**src/rtl/sr595_frame_loader.sv**
```systemverilog
// Frame loader modelling N_CHIPS cascaded 74x595 shift/storage registers and their sequencer.
// Optional SR595_LSB_FIRST_EN shifts frames LSB first instead of MSB first.
module sr595_frame_loader #(
    parameter int N_CHIPS = 1,
    localparam int W = 8 * N_CHIPS
) (
    input  logic         clk,
    input  logic         rst,
    input  logic [W-1:0] in_data,
    input  logic         in_valid,
    output logic         in_ready,
    input  logic         abort,
    input  logic         oe_n,
    output logic [W-1:0] q,
    output logic         q_en,
    output logic         ser_out,
    output logic         done
);
    localparam int CW = (W > 1) ? $clog2(W) : 1;

    typedef enum logic [1:0] {
        IDLE  = 2'd0,
        SHIFT = 2'd1,
        LATCH = 2'd2
    } state_t;

    state_t        state;
    logic [W-1:0]  tx;
    logic [W-1:0]  sr;
    logic [CW-1:0] cnt;
    logic [W-1:0]  q_reg;

    // Handshake: a frame transfers on an edge where in_valid && in_ready and abort is low.
    assign in_ready = (state == IDLE);
    assign q        = q_reg;
    assign q_en     = ~oe_n;

`ifdef SR595_LSB_FIRST_EN
    assign ser_out = sr[0];
`else
    assign ser_out = sr[W-1];
`endif

    always_ff @(posedge clk or posedge rst) begin
        if (rst) begin
            state <= IDLE;
            tx    <= '0;
            sr    <= '0;
            cnt   <= '0;
            q_reg <= '0;
            done  <= 1'b0;
        end else begin
            done <= 1'b0;
            if (abort && state != IDLE) begin
                // Cancelling a frame keeps the previously latched outputs intact.
                state <= IDLE;
                sr    <= '0;
                tx    <= '0;
                cnt   <= '0;
            end else begin
                case (state)
                    IDLE: begin
                        if (abort) begin
                            sr <= '0;
                        end else if (in_valid) begin
                            tx    <= in_data;
                            cnt   <= '0;
                            state <= SHIFT;
                        end
                    end
                    SHIFT: begin
`ifdef SR595_LSB_FIRST_EN
                        sr <= {tx[0], sr[W-1:1]};
                        tx <= {1'b0, tx[W-1:1]};
`else
                        sr <= {sr[W-2:0], tx[W-1]};
                        tx <= {tx[W-2:0], 1'b0};
`endif
                        cnt <= cnt + 1'b1;
                        if (cnt == CW'(W - 1)) begin
                            state <= LATCH;
                        end
                    end
                    LATCH: begin
                        q_reg <= sr;
                        done  <= 1'b1;
                        state <= IDLE;
                    end
                    default: state <= IDLE;
                endcase
            end
        end
    end
endmodule

```
**config.mk**
```make
export PLATFORM = ihp-sg13g2
export DESIGN_NAME = sr595_frame_loader
export DESIGN_NICKNAME = d
export VERILOG_FILES = /design/src/rtl/sr595_frame_loader.sv
export SDC_FILE = /design/constraint.sdc
export NUM_CORES = 1
export LEC_CHECK = 0
export BUFFER_PORTS_ARGS = -buffer_cell sg13g2_buf_2
export CORE_UTILIZATION = 50
export DETAILED_ROUTE_END_ITERATION = 6
export GPL_ROUTABILITY_DRIVEN = 0
export GPL_TIMING_DRIVEN = 0
export PLACE_DENSITY = 0.8
export SLEW_MARGIN = 5
export SYNTH_ARGS = -nofsm -noshare
export SYNTH_HDL_FRONTEND = slang
export SYNTH_SLANG_ARGS = --single-unit
export TNS_END_PERCENT = 30
```
**constraint.sdc**
```tcl
create_clock -name clk -period 0.99 [get_ports clk]
set_clock_uncertainty 0.05 [all_clocks]
set_input_delay 0.198 -clock clk [delete_from_list [all_inputs] [get_ports clk]]
set_output_delay 0.198 -clock clk [all_outputs]
set_load 0.01 [all_outputs]
```
; Word-level counts from Yosys, hierarchy flattened
; Cells that the tools add are included.
[totals]
register_bits = 30
latchBits = 0
mem_bits_rw = 0
mem_bits_ro = 0
input_bits = 13
output_inout_bits = 12
n_memories = 0
[op_classes]
addsub = 1
mul = 0
div_mod_pow = 0
magnitude_cmp = 0
eq_ne = 7
shifts = 0
mux = 18
bitwise = 2
n_reduce_logical = 8
[op_table]
columns = op, n
row1 = $mux 8, 5
row2 = $pmux 8 s2, 2
row3 = $mux 3, 3
row4 = $mux 2, 4
row5 = $ne 3x2->1 const B, 2
row6 = $pmux 3 s2, 1
row7 = $reduce_and 3->1, 2
row8 = $pmux 2 s2, 1
row9 = $reduce_and 2->1, 2
row10 = $add 3x1->3 const B, 1
row11 = $eq 3x3->1 const B, 1
row12 = $ne 3x1->1 const B, 1
row13 = $ne 3x3->1 const B, 1
row14 = $reduce_bool 3->1, 1
row15 = $eq 2x1->1 const B, 1
row16 = $eq 2x2->1 const B, 1
row17 = $logic_not 2->1, 1
row18 = $mux 1, 2
row19 = $not 1->1, 2
row20 = $reduce_bool 2->1, 1
row21 = $logic_and 1x1->1, 1

; Logic depth before layout (Yosys ltp)
; Gate-level depths: netlist (run 1).
[depth]
word_depth = 4
depth_mapped = 6
depth_no_buf = 4

; Least setup slack after synthesis (run 1)
; OpenSTA, ideal clock, no wires.
[synth_path]
kind = register -> register
from = register state[0]
to = register tx[4]
arrival_ps = 685
required_time_ps = 823
path_slack_ps = 138
stages_incl_launch_ff = 7
n_path_buf = 2
path_cell_list = dfrbpq_1 > buf_16 > nor2b_2 > buf_8 > a22oi_1 > a21oi_1 > a21o_1
[synth_between]
elab_chain_cells = 4
[synth_lines]
columns = item, line_no
row1 = from (decl), 27  ; state_t state;
row2 = from (signal assigned), 46  ; state <= IDLE;
row3 = from (signal assigned), 56  ; state <= IDLE;
row4 = from (signal assigned), 68  ; state <= SHIFT;
row5 = $reduce_bool 2->1, 54  ; if (abort && state != IDLE) begin
row6 = $logic_and 1x1->1, 54
row7 = $ne 3x2->1 (no source line) or $reduce_bool 3->1 (tied branches), -
row8 = $reduce_and 3->1 (no source line), -
row9 = to (signal assigned), 66  ; tx <= in_data;
row10 = to (signal assigned), 77  ; tx <= {tx[W-2:0], 1'b0};
row11 = to (decl), 28  ; logic [W-1:0] tx;
; Parallel ways exist; a longest one is shown, timed or not.
; A chain may end at the register's enable or synchronous reset.

; Worst setup path in the final report (run 1)
[layout_path]
from = register state[0]
to = output port in_ready
[layout_between]
elab_chain_cells = 1
[layout_lines]
columns = item, line_no
row1 = $logic_not 2->1, 34  ; assign in_ready = (state == IDLE);
row2 = to (decl), 11  ; output logic in_ready,
; Every way passes these cells.

==> results of run 1 <==
path summary, 6_finish.rpt:
| path | from | end | slack, ns | cells past startpoint |
|---|---|---|---|---|
| worst max-delay path | state[0] | in_ready | 0.007 | 4 |
| worst max register to register | state[0] | tx[4] | 0.04 | 7 |
| max in group asynchronous | rst | q[2] | 0.12 | 5 |
| min in group asynchronous | rst | tx[7] | 0.30 | 3 |
| worst min-delay path | in_data[5] | tx[5] | 0.19 | 4 |
| worst min register to register | sr[3] | sr[4] | 0.26 | 2 |
cell families (layout without fill, tap and decap cells):
logic type      count (synthesis)  in the layout  share of synthesized area (%)
compound gates                 32             32                          12.17
simple gates                   42             42                          13.67
buf+inv                        16             71                          8.526
flops                          30             30                          54.81
mux                            16             16                          10.83
stage by stage:
stage / setup TNS (ns) / instance area [um2] / hold WS [ns] / power (mW)
5_1_grt: -0.09835 / 3275 / 0.1735 / 2.696
3_3_place_gp: -6.828 / 2890 / 0.2363 / 1.958
6_report: 0 / 3275 / 0.1874 / 2.611
4_1_cts: -0.004861 / 3175 / 0.1788 / 2.606
2_1_floorplan: 0 / 2682 / 0.2232 / 1.903
3_5_place_dp: -7.365 / 2985 / 0.2528 / 1.981
layout make-up:
type,instances,area [um2]
fillers,267,1965
flip-flops and latches,30,1471
multi-input cells,90,987.0
repair buffers,45,491.7
plain buffers,8,139.7
clock buffers,9,130.6
inverters,7,43.55
clock inverters,2,10.89
metal layers:
metal	part of all wire (%)	wire (um)	GRT usage [%]
Metal2	57	2696	15.81
Metal3	42	1988	8.238
Metal4	1.6	78	0
Metal5	0	0	0
worst register-to-register path: cells and delay by family (launching register included):
family	cells	stage delay, ns
buffers and inverters	3	0.24
and+or+nand+nor	1	0.12
DFF	1	0.21
AOI/OAI and AO/OA	3	0.22
placed cells by master, fill, tap and decap left out, types with 2 or more instances in the layout:
cell type  synthesis  routed
a21o_1             4       4
a21oi_1           12      12
a22oi_1            9       9
buf_1              1      17
buf_16             1       2
buf_2              1      24
buf_4              2      13
buf_8              4       6
dfrbpq_1          30      29
inv_1              6       8
mux2_1            16      16
nand2_1           19      19
nand2b_1           2       2
nand3_1            6       6
nor2_1             3       3
nor2b_2            2       3
nor3_1             2       2
o21ai_1            6       6
synthesized netlist by cell type (all sizes together) (4+ instances only):
cell type	count	area (um2)
nor2b	4	43.55
inv	7	43.55
a21o	4	50.80
nor2	4	32.66
o21ai	6	54.43
dfrbpq	30	1470
mux2	16	290.3
nand3	6	54.43
a22oi	9	97.64
nand2	19	137.9
buf	9	185.1
a21oi	12	108.9
power by group through the flow:
stage               registers (mW)  logic, mW  clock network, mW
floorplan                     1.76      0.141                  0
global placement              1.77      0.191                  0
detailed placement            1.77      0.211                  0
CTS                           1.75      0.221              0.630
global route                  1.76      0.262              0.675
finish                        1.76      0.241              0.615
timing repair:
| item | in CTS | in global routing |
|---|---|---|
| setup endpoints to repair | 28 | 17 |
| setup buffers | 3 | 6 |
| pin swaps | 2 | 2 |
| resized for setup | 12 | 7 |
==> metrics.yaml, run 1 <==
ys_seq_elements: 30
p_leak_nw: 144.2
fmax_ghz: 1.018
slew_headroom_pct: 90.41
ys.flop_type: "dfrbpq_1"
drtIter0Drc: 68
core.rowCount: 19
num-nets-final: 204
cp-end-kind: "primary output"
arrival_ns: 0.73
io-pin-count: 25
layout.cells.non_filler: 191
fin_util_pct: 62.50
netlist_instances: 136
hpwl_mm: 3.536
status: "finished clean"
required_ns: 0.74
track_usage_pct: 5.752
p_seq_share_pct: 67.2
fanout_violations: 0
clockBufferDepth: 2
switching_share_pct: 16.11
drc: 0
cts_tree: "built"
avgSynthCellArea_um2: 19.72
finalWorstPathRequiredPeriod_ns: 0.9825
cts.sinks: 30
antenna_found_initial: 0
tightest_slew_ns: 0.2405
h-tree-depth: 3
via_per_inst: 6.136
dpl_worst_slack_ns: -0.3393
grt_overflow: 0
cpMaxStageDelayCell: "dfrbpq_2"
vias: 1172
p_int_mw: 2.190
cts_buffers: 9
setup_viol: 0
die_h_um: 108.2
die-area_um2: 11710
cp.buffers_inverters: 3
synth_seq_area_share_pct: 54.81
io_buffers: 23
core_area_um2: 5240
slowest_delay_ns: 0.20
p_switching_mw: 0.4206
startpoint_type: "flop"
maxCapViolCount: 0
cts_root_buf: "buf_4"
drt-wirelength-per-cell_um: 24.94
cts.reportedPaths.clkPinSlew_ns: 0.04
critPathTopFamily: "buffers and inverters"
antennaDiodeCount: 0
insertion_delay_ns: 0.21
cts_hold_buf: 0
dieWidth_um: 108.2
power.share.clock_pct: 23.5
post-route-period-util_pct: 99.24
wl_mm: 4.763
rsz0062_at_grt: "true"
grt_max_degree: 9
netlist_area_um2: 2682
p_comb_share_pct: 9.2
crit_top_cell: "buf_8"
hp-class: "primary input to flop"
syn_nets: 149
yosysWarningCount: 1
ant_nets: 0
path_class: "flop to primary output"
placedCellCount: 172
fin_ws_ns: 0.007488
critPathMaxFanout: 7
p_per_area_nw_per_um2: 797.2
drive_above_1_share_pct: 27.23
yosysUniqueCellTypes: 27
grt_pass1_wl_mm: 7.480
hold_viol_final: 0
drt-pass1-iter-count: 4
initial_utilization_pct: 51.18
path_cells: "buf_16 -> nor2_2 -> buf_8 -> buf_8"
drv_slew: 0
ir_worst_vdd_mv: 7.761
tap-cell-count: 0
grt_pass1_vias: 1209
area_growth_pct: 22.12
Power figures use the tool's default switching activity.
==> inputs of run 2 (changes only) <==
Settings changed: ABC_AREA set to 1, CORE_UTILIZATION 50 to 49.
==> run 2 against run 1 <==
Hold slack got worse by 0.081 ns; synthesized area is 7.6% lower; clock power is essentially flat; critical path depth rose by 4; total power rose by 8.1%; die area shrank 3.9%; wire length fell by 4.3%; first-iteration DRC count is 7.4% higher; fmax hardly changed.
==> metrics.yaml, run 2 <==
layout_common_cells: "nand2_1, dfrbpq_1, buf_2"
ys_seq_elements: 30  # unchanged
drt-pass1-iter-count: 4  # unchanged
hold_viol_final: 0  # unchanged
mostFrequentLayoutCell: "nand2_1"
slowest_delay_ns: 0.20  # about the same
synth.most_common_cell: "nand2_1"
synth_comb_area_leader: "simple AND/OR/NAND/NOR gates"
slew_headroom_pct: 90.71  # +0.31 points
cts_tree: "built"
critPathTopFamily: "buffers and inverters"
status: "finished clean"
io-pin-count: 25  # unchanged
synth.area.top_cells: "dfrbpq_1, nand2_1, o21ai_1, nand2b_1, nand3_1"
die_h_um: 106.1  # -2.0%
core.rowCount: 18  # -1
yosys-mux-area-fraction_pct: 0  # -11 points
crit_top_cell: "buf_2"
post-route-period-util_pct: 99.23  # about the same
hpwl_mm: 3.307  # -6.5%
switching_share_pct: 18.33  # +2.2 points
critPathMaxFanout: 5  # -2
core_area_um2: 4801  # -8.4%
p_leak_nw: 122.4  # -15%
fanout_violations: 0  # unchanged
cts_buffers: 9  # unchanged
tightest_slew_ns: 0.2329  # -0.007679 ns
cts_hold_buf: 0  # unchanged
ant_nets: 0  # unchanged
tap-cell-count: 0  # unchanged
p_int_mw: 2.306  # +5.3%
reg2reg_setup_slack_ns: 0.008  # -0.03 ns
cp-end-kind: "flop"
finalWorstPathRequiredPeriod_ns: 0.9824  # -0.0001472 ns
path_cells: "inv_4 -> nand2_2 -> buf_8 -> buf_2 -> buf_2 -> nand2b_1 -> nand3_1 -> nand2_1"
synth_seq_area_share_pct: 59.30  # +4.5 points
dr_wl_metal4_um: 167  # +110%
startpoint_type: "flop"
cts.sinks: 30  # unchanged
wl_metal2_mm: 2.478  # -8.1%
io_buffers: 24  # +4.3%
ys.flop_type: "dfrbpq_1"
drtIter0Drc: 73  # +7.4%
required_ns: 1.04  # +0.30 ns
synth_top_area_cell: "dfrbpq_1"
synthTopCellsByCount: "nand2_1, dfrbpq_1, o21ai_1, inv_1"
grt_pass1_vias: 1201  # -0.66%
clockBufferDepth: 2  # unchanged
cp.buffers_inverters: 4  # +1
grt_overflow: 0  # unchanged
drc: 0  # unchanged
p_switching_mw: 0.5174  # +23%
antenna_found_initial: 0  # unchanged
insertion_delay_ns: 0.22  # about the same
drt-wirelength-per-cell_um: 21.90  # -12%
p_per_area_nw_per_um2: 913.7  # +15%
track_usage_pct: 6.089  # +0.34 points
grt_max_degree: 9  # unchanged
dpl_worst_slack_ns: -0.2809  # +0.05840 ns
arrival_ns: 1.03  # +0.30 ns
grt_pass1_wl_mm: 7.228  # -3.4%
cts_root_buf: "buf_4"
cpMaxStageDelayCell: "dfrbpq_2"
antennaDiodeCount: 0  # unchanged
syn_nets: 163  # +9.4%
h-tree-depth: 3  # unchanged
wl_mm: 4.556  # -4.3%
drv_slew: 0  # unchanged
cts.reportedPaths.clkPinSlew_ns: 0.04  # about the same
synthXorXnorAreaFrac_pct: 0.5857  # +0.59 points
synth-simple-area-share_pct: 24.45  # +11 points
maxCapViolCount: 0  # unchanged
wl_metal3_mm: 1.910  # -3.9%
avgSynthCellArea_um2: 16.52  # -16%
area_growth_pct: 24.67
yosysWarningCount: 1  # unchanged
vias: 1190  # +1.5%
dieWidth_um: 106.1  # -2.0%
hp-class: "primary input to flop"
setup_viol: 0  # unchanged
die-area_um2: 11260  # -3.9%
p_seq_share_pct: 66.4  # -0.8 points
synth_top_area_share_pct: 59.30  # +4.5 points
fin_ws_ns: 0.007635  # +0.0001472 ns
power.share.clock_pct: 21.9  # -1.6 points
nFillCells: 261  # -2.2%
yosysUniqueCellTypes: 16  # -41%
num-nets-final: 221  # +8.3%
ir_worst_vdd_mv: 5.617  # -28%
fin_util_pct: 64.36  # +1.9 points
path_class: "flop to flop"
synth_compound_area_share_pct: 9.004  # -3.2 points
initial_utilization_pct: 51.63  # +0.45 points
via_per_inst: 5.721  # -6.8%
drive_above_1_share_pct: 27.88  # +0.66 points
rsz0062_at_grt: "true"
p_comb_share_pct: 11.8  # +2.6 points
netlist_instances: 150  # +10%
fmax_ghz: 1.018  # about the same
netlist_area_um2: 2478  # -7.6%
==> run 2: worst min-delay path, cell delays in order <==
cell and delay [ns]:
buf_2 0.06, nand2_1 0.04, o21ai_1 0.05
==> run 2: cells by family (layout without fill, tap and decap cells) <==
kind of cell,count (synthesis),in the layout
simple gates,76,76
flops,30,30
compound gates,24,24
buf+inv,19,77
xor+xnor,1,1
==> run 2: power groups by stage <==
stage                     logic, mW  registers (mW)  clock network (mW)
after global placement        0.253            1.88                   0
after floorplan               0.181            1.88                   0
final                         0.332            1.87               0.617
after CTS                     0.298            1.87               0.634
after detailed placement      0.284            1.89                   0
after global routing          0.369            1.89               0.681
==> run 2: cell type report <==
class                           count  area [um2]  share of cell area, %
Buffer                              3       61.69                  1.996
Clock buffer                        9       130.6                  4.228
Clock inverter                      2       10.89                 0.3523
Inverter                           15       97.98                  3.171
Multi-Input combinational cell    101       851.0                  27.54
Sequential cell                    30        1473                  47.68
Timing Repair Buffer               48       464.5                  15.03
==> run 2: worst paths after layout <==
| kind | startpoint | end | cells past startpoint |
|---|---|---|---|
| worst max register to register | state[1] | tx[6] | 8 |
| max in group asynchronous | rst | done | 5 |
| min in group asynchronous | rst | q[3] | 3 |
| worst max-delay path | state[1] | tx[6] | 8 |
| worst min-delay path | in_data[0] | tx[0] | 3 |
| worst min register to register | sr[6] | sr[7] | 2 |
==> run 2: per-layer routing <==
metal | GRT usage, % | share of wire, % | vias to the layer above
Metal1 | - | - | 611
Metal2 | 16.09 | 54 | 537
Metal3 | 9.133 | 42 | 42
Metal4 | 0 | 3.7 | 0
Metal5 | 0 | 0 | -
==> run 2: repair_timing <==
action / CTS / global route
endpoints found under the setup margin: 26 / 29
pin swaps: 0 / 5
setup buffers: 1 / 13
resized for setup: 10 / 9
hold endpoints to repair: 0 / 0
==> run 2: per-stage QoR <==
| step | hold slack (ns) | power, mW | area, um2 | cells | TNS [ns] |
|---|---|---|---|---|---|
| final | 0.1062 | 2.823 | 3090 | 208 | 0 |
| after global routing | 0.1055 | 2.938 | 3090 | 208 | -0.1478 |
| after CTS | 0.1047 | 2.805 | 2952 | 196 | -0.0009255 |
| after detailed placement | 0.2313 | 2.170 | 2769 | 184 | -6.355 |
| after global placement | 0.2241 | 2.136 | 2696 | 174 | -5.985 |
| after floorplan | 0.2169 | 2.058 | 2478 | 150 | 0 |
==> inputs of run 3 (changes only) <==
Settings changed: CORE_UTILIZATION 49 to 57, PLACE_DENSITY 0.8 to 0.87.
Clock period 0.99 ns to 1.2 ns, I/O delays scaled along.
==> run 3 against run 2 <==
Sequential cell count stayed put; hold slack improved by 0.039 ns; fmax fell by 10%; sequential power shrank 18%; clock power down 40%; cell count down 6.3%; sequential share of layout area increased by 3.5 points; die area down 9.5%; combinational power down 29%.
==> metrics.yaml, run 3 (synthesized netlist as in run 2, its figures left out) <==
cts_buffers: 9  # unchanged
grt_pass1_vias: 1221  # +1.7%
core_area_um2: 4195  # -13%
via_per_inst: 5.626  # -1.7%
num-nets-final: 208  # -5.9%
cts_root_buf: "buf_2"
cts_hold_buf: 0  # unchanged
p_seq_share_pct: 71.7  # +5.3 points
hp-class: "primary input to flop"
grt_overflow: 0  # unchanged
switching_share_pct: 18.87  # +0.54 points
post-route-period-util_pct: 91.13  # -8.1 points
tap-cell-count: 0  # unchanged
drc: 0  # unchanged
nFillCells: 217  # -17%
mostFrequentLayoutCell: "nand2_1"
grt_max_degree: 9  # unchanged
setup_viol: 0  # unchanged
startpoint_type: "flop"
p_comb_share_pct: 11.0  # -0.8 points
cts.reportedPaths.clkPinSlew_ns: 0.06  # +0.02 ns
fin_ws_ns: 0.1064  # +0.09881 ns
path_cells: "inv_4 -> nor2_2 -> nand2b_1 -> buf_4 -> buf_4 -> buf_1 -> o21ai_1"
dieWidth_um: 100.9  # -4.9%
finalWorstPathRequiredPeriod_ns: 1.094  # +0.1112 ns
insertion_delay_ns: 0.23  # about the same
slew_headroom_pct: 90.46  # -0.25 points
drv_slew: 0  # unchanged
io-pin-count: 25  # unchanged
wl_metal2_mm: 2.368  # -4.4%
h-tree-depth: 3  # unchanged
drt-pass1-iter-count: 4  # unchanged
clockBufferDepth: 2  # unchanged
core.rowCount: 17  # -1
io_buffers: 24  # unchanged
fin_util_pct: 68.43  # +4.1 points
dpl_worst_slack_ns: -0.09561  # +0.1852 ns
wl_mm: 4.283  # -6.0%
antenna_found_initial: 0  # unchanged
cts_tree: "built"
ir_worst_vdd_mv: 13.66  # +140%
layout_common_cells: "nand2_1, buf_2, dfrbpq_1"
critPathMaxFanout: 8  # +3
p_int_mw: 1.744  # -24%
die_h_um: 100.9  # -4.9%
vias: 1097  # -7.8%
cp-end-kind: "flop"
slowest_delay_ns: 0.25  # +0.05 ns
die-area_um2: 10190  # -9.5%
drt-wirelength-per-cell_um: 21.96  # +0.28%
drive_above_1_share_pct: 25.13  # -2.8 points
ant_nets: 0  # unchanged
grt_pass1_wl_mm: 7.092  # -1.9%
dr_wl_metal4_um: 35  # -79%
tightest_slew_ns: 0.2392  # +0.006370 ns
rsz0062_at_grt: "false"
fmax_ghz: 0.9144  # -10%
fanout_violations: 0  # unchanged
ff_latch_area_um2: 1470  # -0.25%
arrival_ns: 1.13  # +0.10 ns
hold_viol_final: 0  # unchanged
drtIter0Drc: 53  # -27%
path_class: "flop to flop"
antennaDiodeCount: 0  # unchanged
p_switching_mw: 0.4055  # -22%
cts.sinks: 30  # unchanged
maxCapViolCount: 0  # unchanged
initial_utilization_pct: 59.08  # +7.5 points
track_usage_pct: 6.339  # +0.25 points
cpMaxStageDelayCell: "dfrbpq_1"
crit_top_cell: "buf_4"
cts_setup_buffers: 0  # -1
p_leak_nw: 94.84  # -23%
wl_metal3_mm: 1.878  # -1.7%
area_growth_pct: 15.81
status: "finished clean"
required_ns: 1.24  # +0.20 ns
p_per_area_nw_per_um2: 748.8  # -18%
hpwl_mm: 3.285  # -0.68%
multiInputGateArea_um2: 843.7  # -0.85%
power.share.clock_pct: 17.3  # -4.6 points
-- run 3: cell types whose count changed in the layout (fill, tap and decap cells not counted), sizes merged --
cell,change
buf,-13
-- run 3: power groups by stage --
| stage | logic [mW] | registers (mW) | clock network (mW) |
|---|---|---|---|
| 2_1_floorplan | 0.149 | 1.55 | 0 |
| 3_3_place_gp | 0.210 | 1.55 | 0 |
| 3_5_place_dp | 0.235 | 1.56 | 0 |
| 4_1_cts | 0.236 | 1.54 | 0.382 |
| 5_1_grt | 0.271 | 1.55 | 0.425 |
| 6_report | 0.237 | 1.54 | 0.371 |
-- run 3: critical path, delay by kind of cell, from the launching register on --
kind            cells  cell delay [ns]
flops               1             0.25
simple gates        2             0.15
compound gates      1             0.13
buf+inv             4             0.36
-- run 3: per-stage QoR --
step                TNS [ns]  area (um2)  hold WS (ns)  std cells  total power [mW]
floorplan                  0        2478        0.2169        150             1.698
global placement      -1.272        2696        0.2250        174             1.762
detailed placement   -0.6407        2769        0.2310        184             1.793
CTS                        0        2863        0.1394        195             2.158
global route               0        2870        0.1099        195             2.242
finish                     0        2870        0.1451        195             2.149
-- run 3: cell type report --
cell class | instances | share of cell area (%)
buffer | 4 | 2.339
clock buffer | 9 | 2.845
clock inverter | 2 | 0.3793
inverter | 15 | 3.413
multi-input combinational | 101 | 29.39
sequential | 30 | 51.20
timing repair buffer | 34 | 10.43
-- run 3: final timing paths --
path	start	to	slack, ns	cells past startpoint
max	state[1]	q[5]	0.11	7
min	in_data[0]	tx[0]	0.15	3
max reg2reg	state[1]	q[5]	0.11	7
min reg2reg	tx[7]	sr[0]	0.24	2
max in group asynchronous	rst	done	0.29	5
min in group asynchronous	rst	q[1]	0.28	3
-- run 3: repair_timing --
item / 4_1_cts / 5_1_grt
resized for setup: 1 / 2
pin swaps: 0 / 0
endpoints found under the setup margin: 9 / 11
-- run 3: layer usage --
| layer | share of wire, % | vias up | GRT usage, % |
|---|---|---|---|
| Metal1 | - | 586 | - |
| Metal2 | 55 | 501 | 16.59 |
| Metal3 | 44 | 10 | 9.713 |
| Metal4 | 0.82 | 0 | 0 |
| Metal5 | 0 | - | 0 |
